### src/rtl/cim_input_ctrl_if.sv
// rtl/cim_input_ctrl_if.sv - start/vector/crossbar handshake bundle for cim_input_ctrl
// master drives the request side, slave (the controller) drives the row stream and status.
interface cim_input_ctrl_if #(
   parameter int DATATYPE_SIZE = 8,
   parameter int INPUT_SIZE    = 5,
   parameter int XBAR_SIZE     = 256
);
   localparam int VERTICAL_TILES = (INPUT_SIZE + XBAR_SIZE - 1) / XBAR_SIZE;
   localparam int AW             = (XBAR_SIZE > 1) ? $clog2(XBAR_SIZE) : 1;

   logic                                     i_start_ctrl;
   logic [INPUT_SIZE*DATATYPE_SIZE-1:0]      i_data;
   logic                                     i_cim_done;
   logic                                     o_busy;
   logic                                     o_valid;
   logic [AW-1:0]                            o_addr;
   logic [VERTICAL_TILES*DATATYPE_SIZE-1:0]  o_data;
   logic                                     o_start_cim;
   logic                                     o_done;

   modport master (
      output i_start_ctrl, i_data, i_cim_done,
      input  o_busy, o_valid, o_addr, o_data, o_start_cim, o_done
   );

   modport slave (
      input  i_start_ctrl, i_data, i_cim_done,
      output o_busy, o_valid, o_addr, o_data, o_start_cim, o_done
   );
endinterface

### src/rtl/cim_input_ctrl.sv
// rtl/cim_input_ctrl.sv - streams a buffered input vector into crossbar tiles row by row, then activates compute
// CIM_CTRL_WAIT_DONE_EN: when defined, waits for i_cim_done before signalling o_done.
module cim_input_ctrl #(
   parameter int DATATYPE_SIZE = 8,
   parameter int INPUT_SIZE    = 5,
   parameter int XBAR_SIZE     = 256
) (
   input logic              clk,
   input logic              rst,
   cim_input_ctrl_if.slave  bus
);
   localparam int VERTICAL_TILES = (INPUT_SIZE + XBAR_SIZE - 1) / XBAR_SIZE;
   localparam int TRANSFER_LEN   = (INPUT_SIZE < XBAR_SIZE) ? INPUT_SIZE : XBAR_SIZE;
   localparam int AW             = (XBAR_SIZE > 1) ? $clog2(XBAR_SIZE) : 1;
   localparam int BW             = INPUT_SIZE * DATATYPE_SIZE;
   localparam int OW             = VERTICAL_TILES * DATATYPE_SIZE;

`ifdef CIM_CTRL_WAIT_DONE_EN
   typedef enum logic [1:0] {IDLE, TRANSFER, ACTIVATE, WAIT} state_t;
`else
   typedef enum logic [1:0] {IDLE, TRANSFER, ACTIVATE} state_t;
   logic unused_cim_done;
   assign unused_cim_done = bus.i_cim_done;
`endif

   state_t          state, state_n;
   logic [AW-1:0]   cnt, cnt_n;
   logic [BW-1:0]   buffer, buf_n;
   logic [OW-1:0]   data_n;
   logic            done_n;
   int              idx;

   always_comb begin
      state_n = state;
      cnt_n   = cnt;
      buf_n   = buffer;
      done_n  = 1'b0;
      case (state)
         IDLE: begin
            if (bus.i_start_ctrl) begin
               buf_n   = bus.i_data;
               cnt_n   = '0;
               state_n = TRANSFER;
            end
         end
         TRANSFER: begin
            if (cnt == AW'(TRANSFER_LEN - 1)) begin
               cnt_n   = '0;
               state_n = ACTIVATE;
            end else begin
               cnt_n = cnt + AW'(1);
            end
         end
         ACTIVATE: begin
`ifdef CIM_CTRL_WAIT_DONE_EN
            state_n = WAIT;
`else
            state_n = IDLE;
            done_n  = 1'b1;
`endif
         end
`ifdef CIM_CTRL_WAIT_DONE_EN
         WAIT: begin
            if (bus.i_cim_done) begin
               state_n = IDLE;
               done_n  = 1'b1;
            end
         end
`endif
         default: state_n = IDLE;
      endcase

      // Outputs are built from the next-cycle state so every output is a plain register.
      data_n = '0;
      idx    = 0;
      if (state_n == TRANSFER) begin
         for (int t = 0; t < VERTICAL_TILES; t++) begin
            idx = t * XBAR_SIZE + int'(cnt_n);
            if (idx < INPUT_SIZE)
               data_n[t*DATATYPE_SIZE +: DATATYPE_SIZE] = buf_n[idx*DATATYPE_SIZE +: DATATYPE_SIZE];
         end
      end
   end

   always_ff @(posedge clk or negedge rst) begin
      if (!rst) begin
         state           <= IDLE;
         cnt             <= '0;
         buffer          <= '0;
         bus.o_busy      <= 1'b0;
         bus.o_valid     <= 1'b0;
         bus.o_addr      <= '0;
         bus.o_data      <= '0;
         bus.o_start_cim <= 1'b0;
         bus.o_done      <= 1'b0;
      end else begin
         state           <= state_n;
         cnt             <= cnt_n;
         buffer          <= buf_n;
         bus.o_busy      <= (state_n != IDLE);
         bus.o_valid     <= (state_n == TRANSFER);
         bus.o_addr      <= (state_n == TRANSFER) ? cnt_n : '0;
         bus.o_data      <= data_n;
         bus.o_start_cim <= (state_n == ACTIVATE);
         bus.o_done      <= done_n;
      end
   end
endmodule

### src/flat_wrapper.sv
// flat-port wrapper written by rule: the top's interface ports become plain ports
module cim_input_ctrl_flat 
#(
   parameter int DATATYPE_SIZE = 8,
   parameter int INPUT_SIZE    = 5,
   parameter int XBAR_SIZE     = 256
)
  (clk, rst, bus_i_start_ctrl, bus_i_data, bus_i_cim_done, bus_o_busy, bus_o_valid, bus_o_addr, bus_o_data, bus_o_start_cim, bus_o_done);
  cim_input_ctrl_if #(.DATATYPE_SIZE(DATATYPE_SIZE), .INPUT_SIZE(INPUT_SIZE), .XBAR_SIZE(XBAR_SIZE)) bus_i ();
  input logic clk;
  input logic rst;
  input wire logic [$bits(bus_i.i_start_ctrl)-1:0] bus_i_start_ctrl;
  input wire logic [$bits(bus_i.i_data)-1:0] bus_i_data;
  input wire logic [$bits(bus_i.i_cim_done)-1:0] bus_i_cim_done;
  output wire logic [$bits(bus_i.o_busy)-1:0] bus_o_busy;
  output wire logic [$bits(bus_i.o_valid)-1:0] bus_o_valid;
  output wire logic [$bits(bus_i.o_addr)-1:0] bus_o_addr;
  output wire logic [$bits(bus_i.o_data)-1:0] bus_o_data;
  output wire logic [$bits(bus_i.o_start_cim)-1:0] bus_o_start_cim;
  output wire logic [$bits(bus_i.o_done)-1:0] bus_o_done;
  assign bus_i.i_start_ctrl = bus_i_start_ctrl;
  assign bus_i.i_data = bus_i_data;
  assign bus_i.i_cim_done = bus_i_cim_done;
  assign bus_o_busy = bus_i.o_busy;
  assign bus_o_valid = bus_i.o_valid;
  assign bus_o_addr = bus_i.o_addr;
  assign bus_o_data = bus_i.o_data;
  assign bus_o_start_cim = bus_i.o_start_cim;
  assign bus_o_done = bus_i.o_done;
  cim_input_ctrl #(.DATATYPE_SIZE(DATATYPE_SIZE), .INPUT_SIZE(INPUT_SIZE), .XBAR_SIZE(XBAR_SIZE)) u_core (.clk(clk), .rst(rst), .bus(bus_i));
endmodule
### config.mk
export PLATFORM = ihp-sg13g2
export DESIGN_NAME = cim_input_ctrl_flat
export DESIGN_NICKNAME = d
export VERILOG_FILES = /design/src/rtl/cim_input_ctrl_if.sv /design/src/rtl/cim_input_ctrl.sv /design/src/flat_wrapper.sv
export SDC_FILE = /design/constraint.sdc
export NUM_CORES = 1
export LEC_CHECK = 0
export BUFFER_PORTS_ARGS = -buffer_cell sg13g2_buf_2
export CAP_MARGIN = 0
export CORE_MARGIN = 20
export CORE_UTILIZATION = 31
export CTS_CLUSTER_DIAMETER = 60
export DETAILED_ROUTE_END_ITERATION = 8
export GPL_TIMING_DRIVEN = 0
export PLACE_DENSITY = 0.55
export SLEW_MARGIN = 20
export SYNTH_ARGS = -nofsm -noshare
export SYNTH_HDL_FRONTEND = slang
export SYNTH_SLANG_ARGS = --single-unit
### constraint.sdc
create_clock -name clk -period 1.5 [get_ports clk]
set_input_delay 0.225 -clock clk [delete_from_list [all_inputs] [get_ports clk]]
set_output_delay 0.225 -clock clk [all_outputs]
set_load 0.005 [all_outputs]
Word-level counts from Yosys, hierarchy flattened
Index checks and enable logic that the tools add are counted.
W data, S select, Z words.
{"block": "classes", "n_addsub": 1, "order_cmp": 1, "n_eq_ne": 5, "n_shift": 1, "mux": 12, "n_reduce_logical": 2}
{"operator": "$mux W40", "count": 2}
{"operator": "$mux W8", "count": 5}
{"operator": "$shiftx A40 B12 Y8", "count": 1}
{"operator": "$pmux W8 S2", "count": 1}
{"operator": "$add A8 B1 Y8 const B", "count": 1}
{"operator": "$eq A8 B3 Y1 const B", "count": 1}
{"operator": "$lt A8 B3 Y1 const B", "count": 1}
{"operator": "$eq A2 B1 Y1 const B", "count": 2}
{"operator": "$eq A2 B2 Y1 const B", "count": 2}
{"operator": "$mux W2", "count": 2}
{"operator": "$pmux W2 S2", "count": 1}
{"operator": "$logic_not A2 Y1", "count": 1}
{"operator": "$reduce_bool A2 Y1", "count": 1}
{"operator": "$mux W1", "count": 1}
{"block": "word_totals", "regBits": 70, "in_bits": 44, "output_inout_bits": 20, "wordCells": 31}

Logic depth before layout (Yosys ltp)
Gate-level depths: netlist of the first run.
{"block": "logic_depth", "depth_word": 6, "ltp_mapped": 9, "depth_no_buf": 8}

Worst setup path after synthesis of the first run
No wires, ideal clock.
{"block": "synth_path", "kind": "flip-flop to flip-flop", "from": "register u_core.cnt[2]", "to": "register u_core.bus.o_data[4] (netlist name)", "setup_ns": 0.126, "arrival_time_ns": 1.078, "required_time_ns": 1.374, "path_slack_ns": 0.296, "stages_incl_launch_ff": 8, "path_buffers": 1, "synth_period_minus_slack_ns": 1.204, "cell_sequence": "dfrbpq_1 > and4_1 > and4_1 > o21ai_1 > a22oi_1 > nand4_1 > buf_4 > nor3_2"}
{"block": "synth_via", "elab_chain_cells": 6, "elab_cells_between_ends": 12, "cone_classes": "1 x add/sub; 1 x order compare; 2 x eq/ne; 1 x shift; 7 x mux"}
{"element": "start: declaration", "line_no": "cim_input_ctrl.sv:27", "rtl": "logic [AW-1:0] cnt, cnt_n;"}
{"element": "start signal: assignment", "line_no": "cim_input_ctrl.sv:98", "rtl": "cnt <= cnt_n;"}
{"element": "$add A8 B1 Y8 or $eq A8 B3 Y1 (tied branches)", "line_no": "cim_input_ctrl.sv:51, cim_input_ctrl.sv:47"}
{"element": "$mux W8", "line_no": "cim_input_ctrl.sv:47", "rtl": "if (cnt == AW'(TRANSFER_LEN - 1)) begin"}
{"element": "$pmux W8 S2", "line_no": "cim_input_ctrl.sv:38", "rtl": "case (state)"}
{"element": "$shiftx A40 B12 Y8 or $lt A8 B3 Y1 (tied branches)", "line_no": "cim_input_ctrl.sv:80, cim_input_ctrl.sv:79"}
{"element": "$mux W8", "line_no": "cim_input_ctrl.sv:79", "rtl": "if (idx < INPUT_SIZE)"}
{"element": "$mux W8 *", "line_no": "cim_input_ctrl.sv:76", "rtl": "if (state_n == TRANSFER) begin"}
{"element": "net u_core.data_n[4]", "line_no": "cim_input_ctrl.sv:29", "rtl": "logic [OW-1:0] data_n;"}
The timed path passes the listed nets; every way through them passes the cells marked *.

Worst setup path after layout of the first run
{"block": "layout_path", "from": "register u_core.cnt[1]", "to": "register u_core.bus.o_data[2] (netlist name)"}
{"block": "layout_via", "elab_chain_cells": 6, "elab_cells_between_ends": 12, "cone_classes": "1 x add/sub; 1 x order compare; 2 x eq/ne; 1 x shift; 7 x mux"}
{"element": "$add A8 B1 Y8 or $eq A8 B3 Y1 (tied branches)", "line_no": "cim_input_ctrl.sv:51, cim_input_ctrl.sv:47"}
{"element": "$mux W8", "line_no": "cim_input_ctrl.sv:47"}
{"element": "$pmux W8 S2", "line_no": "cim_input_ctrl.sv:38"}
{"element": "$shiftx A40 B12 Y8 or $lt A8 B3 Y1 (tied branches)", "line_no": "cim_input_ctrl.sv:80, cim_input_ctrl.sv:79"}
{"element": "$mux W8", "line_no": "cim_input_ctrl.sv:79"}
{"element": "$mux W8 *", "line_no": "cim_input_ctrl.sv:76"}
{"element": "net u_core.data_n[2]", "line_no": "cim_input_ctrl.sv:29"}
Marks and branches as above.

==> impl_metrics.py, run 1 <==
metrics = {
    "yosys": {
        "yosysSeqAreaShare": 0.524,
        "synthTopCellsByArea": "dfrbpq_1, a21oi_1, a221oi_1",
        "synth_top_area_frac": 0.524,
        "synth.distinct_cells": 35,
        "ys_ff_latch": 68,
        "netlist_area_um2": 6360,
        "yosysTopAreaCell": "dfrbpq_1",
        "synth_area_per_cell_um2": 17.3,
        "synth_warnings": 1,
        "syn-num-nets": 412,
        "synthCells": 368,
    },
    "critical_path": {
        "worstSetupEndpointType": "flip-flop",
        "critPathMaxStageDelay_ns": 0.21,
        "timing.rr.start": "u_core.cnt[1]",
        "critPathSlowestCell": "dfrbpq_2",
        "reg2reg_to": "u_core.bus.o_data[2]",
        "crit_family": "compound AO/OA/AOI/OAI gates",
        "cp_max_fo": 7,
        "reg2reg_slack_ns": 0.03,
        "start_kind": "flip-flop",
        "crit_buf_inv": 5,
        "worstPathRequired_ns": 1.66,
        "crit_type": "reg2reg",
        "path_cells": "buf_8 -> buf_16 -> nor2b_2 -> a22oi_1 -> buf_2 -> buf_8 -> buf_16 -> a221oi_1 -> a221oi_1 -> o21ai_1 -> a21oi_1",
        "cp.arrival_ns": 1.63,
        "reg2regPathDepth": 11,
    },
    "placed_design": {
        "hpwlAfterDp_mm": 11.5,
        "gp_congestion": 0.510,
        "place.port_buffers": 62,
        "placed_cells": 467,
    },
    "clock_tree": {
        "htree_levels": 4,
        "cts_tree": "done",
        "clockBufferDepth": 2,
        "clk_latency_ns": 0.29,
        "clkTransAtPathRegs_ns": 0.03,
        "clock-sinks": 68,
        "cts-root-buf": "buf_8",
        "numCtsBuffers": 17,
    },
    "global_route": {
        "antenna_found_initial": 0,
        "overflow": 0,
        "grt_use_total": 0.0623,
        "grt_max_degree": 17,
        "grt_pass1_wl_mm": 23.3,
        "grt_pass1_vias": 3404,
    },
    "timing": {
        "fmax_mhz": 679,
        "setup_viol_count_final": 0,
        "fanout_violations": 1,
        "hold_viol_final": 0,
        "relSlewSlack": 0.895,
        "period_needed_ns": 1.47,
        "fin_skew_ns": 0.00433,
        "fin_tns_setup_ns": 0,
        "worst_pin_slew_ns": 0.263,
        "period_share": 0.982,
        "rsz0062_at_grt": "true",
        "drv_slew": 0,
    },
    "outcome": {
        "violations": "max-fanout violations",
        "status": "finished with violations",
    },
    "finish": {
        "fin_cells": 526,
        "fillers": 1221,
        "fin_nets": 560,
        "area_growth_pct": 39.1,
        "num_antenna_cells": 0,
        "drive_above_1_share": 0.340,
        "final_cell_mix": "buf_2, dfrbpq_1, inv_1, buf_1, a21oi_1",
        "final_common_cell": "buf_2",
    },
    "route": {
        "vias": 3256,
        "routedWlPerCell_um": 29.0,
        "drc": 0,
        "viasPerCell": 6.19,
        "firstDrtPassIters": 4,
        "drtIter0Drc": 137,
        "wl_mm": 15.2,
        "ant_nets": 0,
    },
    "hold_path": {
        "min_from": "bus_i_data[21]",
        "whs_endpoint": "u_core.buffer[21]",
        "hold_path_depth": 2,
        "hold_class": "in2reg",
    },
    "pwr": {
        "p_per_area_nw_per_um2": 1110,
        "p_leak_uw": 0.754,
        "ir_drop_mv": 7.53,
    },
    "floorplanning": {
        "coreArea_um2": 19900,
        "die_y_um": 183,
        "fp.dieW_um": 183,
        "start_util": 0.319,
        "rows": 37,
        "num_tap_cells": 0,
        "die_area_um2": 33600,
        "ios": 64,
    },
    "run": {
        "maxCapViolCount": 0,
    },
}
## per-layer routing
metal   wire, um  vias to the layer above  GRT usage  part of all wire
Metal5         0                        -          0                 0
Metal1         -                     1661          -                 -
Metal4       630                        0    0.00134             0.041
Metal3      6630                       83     0.0991              0.43
Metal2      7980                     1512      0.156              0.52
## sequential cells by signal, summed over array words and instances, names as in the netlist
register / flops
u_core.cnt: 8
u_core.bus.o_start_cim: 1
u_core.bus.o_addr: 8
u_core.bus.o_busy: 1
u_core.buffer: 40
u_core.state: 1
u_core.bus.o_data: 8
u_core.bus.o_done: 1
## how the worst max path moves through the flow
stage / start / endpoint / slack [ns] / cells after the start
finish: u_core.cnt[1] / u_core.bus.o_data[2] / 0.03 / 11
global placement: bus_i_start_ctrl / u_core.bus.o_data[1] / -0.04 / 10
CTS: u_core.cnt[0] / u_core.bus.o_data[0] / -0.004 / 10
detailed placement: u_core.state[0] / u_core.buffer[16] / -0.45 / 12
global route: u_core.cnt[0] / u_core.bus.o_data[4] / -0.09 / 9
floorplan: u_core.cnt[2] / u_core.bus.o_data[4] / 0.30 / 7
## final cells by class
type,count,area [um^2],share of cell area
Clock buffer,17,749,0.0847
Buffer,23,298,0.0336
Sequential cell,68,3340,0.378
Timing Repair Buffer,133,1400,0.158
Inverter,51,301,0.0341
Multi-Input combinational cell,222,2690,0.304
Clock inverter,12,65.3,0.00739
## power breakdown
| group | internal (uW) | switching (uW) |
|---|---|---|
| registers | 3500 | 141 |
| logic | 1910 | 2000 |
| clock network | 1620 | 651 |
## cell usage after synthesis
cell type  count
dfrbpq_1      68
inv_4          3
nor4_1        17
mux2_1         8
xnor2_1        4
nor4_2         1
and2_1         6
buf_1         11
buf_4          3
or2_2          1
or2_1         12
xor2_1         3
nor3_2         4
a21o_1        18
nand2_1       11
nor3_1         6
and4_1         2
nand3_1        3
inv_2          1
nand4_1        2
o21ai_1       13
nor2b_1        4
buf_2          9
mux2_2         1
nor2_1        17
and3_1         9
nand2_2        1
a22oi_1        2
nand3b_1       2
buf_8          4
a221oi_1      25
inv_1         47
a21oi_2        1
nor2_2         2
a21oi_1       47
## kinds of logic (layout without fill, tap and decap cells)
kind of cell	after synthesis	count (layout)	share of synthesized area
DFF	68	68	0.524
and+or+nand+nor	100	100	0.156
muxes	9	9	0.0260
AOI/OAI and AO/OA	106	106	0.184
buffers and inverters	78	236	0.0936
xor gates and xnor gates	7	7	0.0160
## per-stage QoR
step | setup slack [ns] | area, um^2 | hold WS (ns) | utilization | power, uW
after detailed placement | -0.453 | 7190 | 0.313 | 0.360 | 6600
final | 0.0273 | 8840 | 0.130 | 0.444 | 9820
after global placement | -0.0440 | 6920 | 0.312 | 0.347 | 6430
after global routing | -0.0861 | 8840 | 0.103 | 0.444 | 10300
after CTS | -0.00421 | 8420 | 0.110 | 0.422 | 9330
after floorplan | 0.296 | 6360 | 0.301 | - | 5610
## what timing repair did
item,4_1_cts,5_1_grt
setup buffers,13,24
endpoints found under the hold margin,0,0
resized for setup,68,42
pin swaps,22,36
hold buffers,0,0
endpoints found under the setup margin,25,8
cloned,0,0
Power figures use the tool's default switching activity.
==> run 2, diff against run 1 <==
CORE_MARGIN = unset   (was 20)
==> run 2 against run 1 <==
The flow still finishes with violations (max-fanout violations). Register-to-register slack better by 0.04 ns. First-iteration DRC count rose by 46%. Sequential share of layout area is 0.82 points higher. Flip-flop and latch count unchanged. Utilization shrank 0.92 points. Clock power barely moved. Critical path type unchanged. Highest routed layer unchanged.
==> impl_metrics.py, run 2 (same netlist as run 1, synthesis figures left out) <==
metrics = {
    "timing": {
        "fmax_mhz": 700,
        "fin_skew_ns": 0.00267,
        "worst_slack_ns": 0.0705,
        "fanout_violations": 1,
        "period_needed_ns": 1.43,
        "setup_viol_count_final": 0,
        "period_share": 0.953,
        "rsz0062_at_grt": "true",
        "holdWs_ns": 0.127,
        "worst_pin_slew_ns": 0.267,
        "hold_viol_final": 0,
        "relSlewSlack": 0.893,
        "drv_slew": 0,
    },
    "clock_tree": {
        "clkTransAtPathRegs_ns": 0.03,
        "htree_levels": 4,
        "clock-sinks": 68,
        "ctsHoldBuffers": 0,
        "cts-root-buf": "buf_8",
        "numCtsBuffers": 17,
        "cts_tree": "done",
        "clockBufferDepth": 2,
        "clk_latency_ns": 0.29,
    },
    "route": {
        "dr_wl_metal3_mm": 6.64,
        "drc": 0,
        "routedWlPerCell_um": 29.3,
        "wl_mm": 14.9,
        "vias": 3118,
        "route.metal4.wl_um": 699,
        "ant_nets": 0,
        "drtIter0Drc": 200,
        "metal2_length_mm": 7.58,
        "firstDrtPassIters": 4,
        "viasPerCell": 6.11,
    },
    "placed_design": {
        "pre_cts_ws_ns": -0.433,
        "placed_cells": 467,
        "hpwlAfterDp_mm": 11.2,
        "gp_congestion": 0.496,
        "place.port_buffers": 62,
    },
    "critical_path": {
        "crit_type": "reg2reg",
        "timing.rr.start": "u_core.cnt[1]",
        "worstPathRequired_ns": 1.67,
        "start_kind": "flip-flop",
        "reg2reg_to": "u_core.bus.o_data[1]",
        "cp_max_fo": 8,
        "cp.arrival_ns": 1.60,
        "worstSetupEndpointType": "flip-flop",
        "reg2regPathDepth": 11,
        "reg2reg_slack_ns": 0.07,
    },
    "floorplanning": {
        "start_util": 0.319,
        "die_area_um2": 31700,
        "rows": 37,
        "die_y_um": 178,
        "fp.dieW_um": 178,
        "ios": 64,
        "num_tap_cells": 0,
        "coreArea_um2": 19900,
    },
    "finish": {
        "fin_nets": 544,
        "final_common_cell": "buf_2",
        "area_growth_pct": 36.3,
        "fin_cells": 510,
        "largest_reg_flops": 40,
        "drive_above_1_share": 0.341,
        "final_cell_mix": "buf_2, dfrbpq_1, inv_1, a21oi_1, buf_1",
        "fillers": 1216,
        "num_antenna_cells": 0,
        "regMostFlops": "u_core.buffer",
    },
    "run": {
        "maxCapViolCount": 0,
    },
    "hold_path": {
        "whs_endpoint": "u_core.buffer[25]",
        "hold_class": "in2reg",
        "hold_path_depth": 2,
        "min_from": "bus_i_data[25]",
    },
    "pwr": {
        "swShare": 0.284,
        "p_per_area_nw_per_um2": 1110,
        "p_sw_uw": 2740,
        "ir_drop_mv": 21.7,
        "p_leak_uw": 0.767,
        "seqPwrFrac": 0.378,
        "clkPwrFrac": 0.237,
        "p_comb_frac": 0.384,
        "p_int_uw": 6890,
    },
    "global_route": {
        "grt_pass1_wl_mm": 22.7,
        "antenna_found_initial": 0,
        "overflow": 0,
        "grt_use_total": 0.0649,
        "grt_pass1_vias": 3325,
        "grt_max_degree": 17,
    },
    "outcome": {
        "status": "finished with violations",
        "violations": "max-fanout violations",
    },
}
## run 2: area by class of cell
cell class / count / area [um^2] / share of cell area
buffer: 24 / 314 / 0.0362
clock buffer: 17 / 749 / 0.0865
clock inverter: 12 / 65.3 / 0.00754
inverter: 51 / 298 / 0.0344
multi-input combinational: 222 / 2640 / 0.305
sequential: 68 / 3350 / 0.386
timing repair buffer: 116 / 1250 / 0.144
## run 2: worst max-delay path: stages (launching register included)
cell      delay (ns)
dfrbpq_2        0.19
buf_8           0.08
buf_8           0.08
or2_1           0.10
o21ai_1         0.09
buf_2           0.11
buf_8           0.09
nor2_2          0.05
buf_8           0.09
a221oi_1        0.17
o21ai_1         0.16
a21oi_1         0.09
## run 2: power groups by stage
stage / clock (uW) / sequential [uW] / combinational (uW)
finish: 2290 / 3640 / 3700
detailed placement: 0 / 3650 / 2940
CTS: 2330 / 3640 / 3240
floorplan: 0 / 3630 / 1970
global placement: 0 / 3650 / 2770
global route: 2400 / 3690 / 4050
## run 2: per-stage QoR
| step | setup TNS (ns) | instance area [um^2] | total power, uW | util |
|---|---|---|---|---|
| floorplan | 0 | 6360 | 5610 | - |
| global placement | -0.224 | 6920 | 6430 | 0.347 |
| detailed placement | -7.62 | 7190 | 6590 | 0.360 |
| CTS | 0 | 8260 | 9220 | 0.414 |
| global route | -0.0362 | 8660 | 10100 | 0.434 |
| finish | 0 | 8660 | 9630 | 0.434 |
## run 2: metal layers
metal   vias to the layer above  part of all wire  global-route usage
Metal5                        -                 0                   0
Metal4                        0             0.047             0.00313
Metal3                       77              0.45               0.105
Metal2                     1423              0.51               0.158
Metal1                     1618                 -                   -
## run 2: worst max path at each step
stage               slack [ns]  cells after the start             start              endpoint
finish                    0.07                     11     u_core.cnt[1]  u_core.bus.o_data[1]
CTS                      0.002                      9     u_core.cnt[0]  u_core.bus.o_data[4]
detailed placement       -0.43                     12   u_core.state[0]     u_core.buffer[16]
global placement         -0.05                     10  bus_i_start_ctrl  u_core.bus.o_data[1]
global route             -0.01                     10     u_core.cnt[1]  u_core.bus.o_data[4]
floorplan                 0.30                      7     u_core.cnt[2]  u_core.bus.o_data[4]
## run 2: repair_timing
item                                    in CTS  in global routing
resized for setup                           50                 53
endpoints found under the setup margin      25                 16
setup buffers                                5                 12
pin swaps                                   14                 25
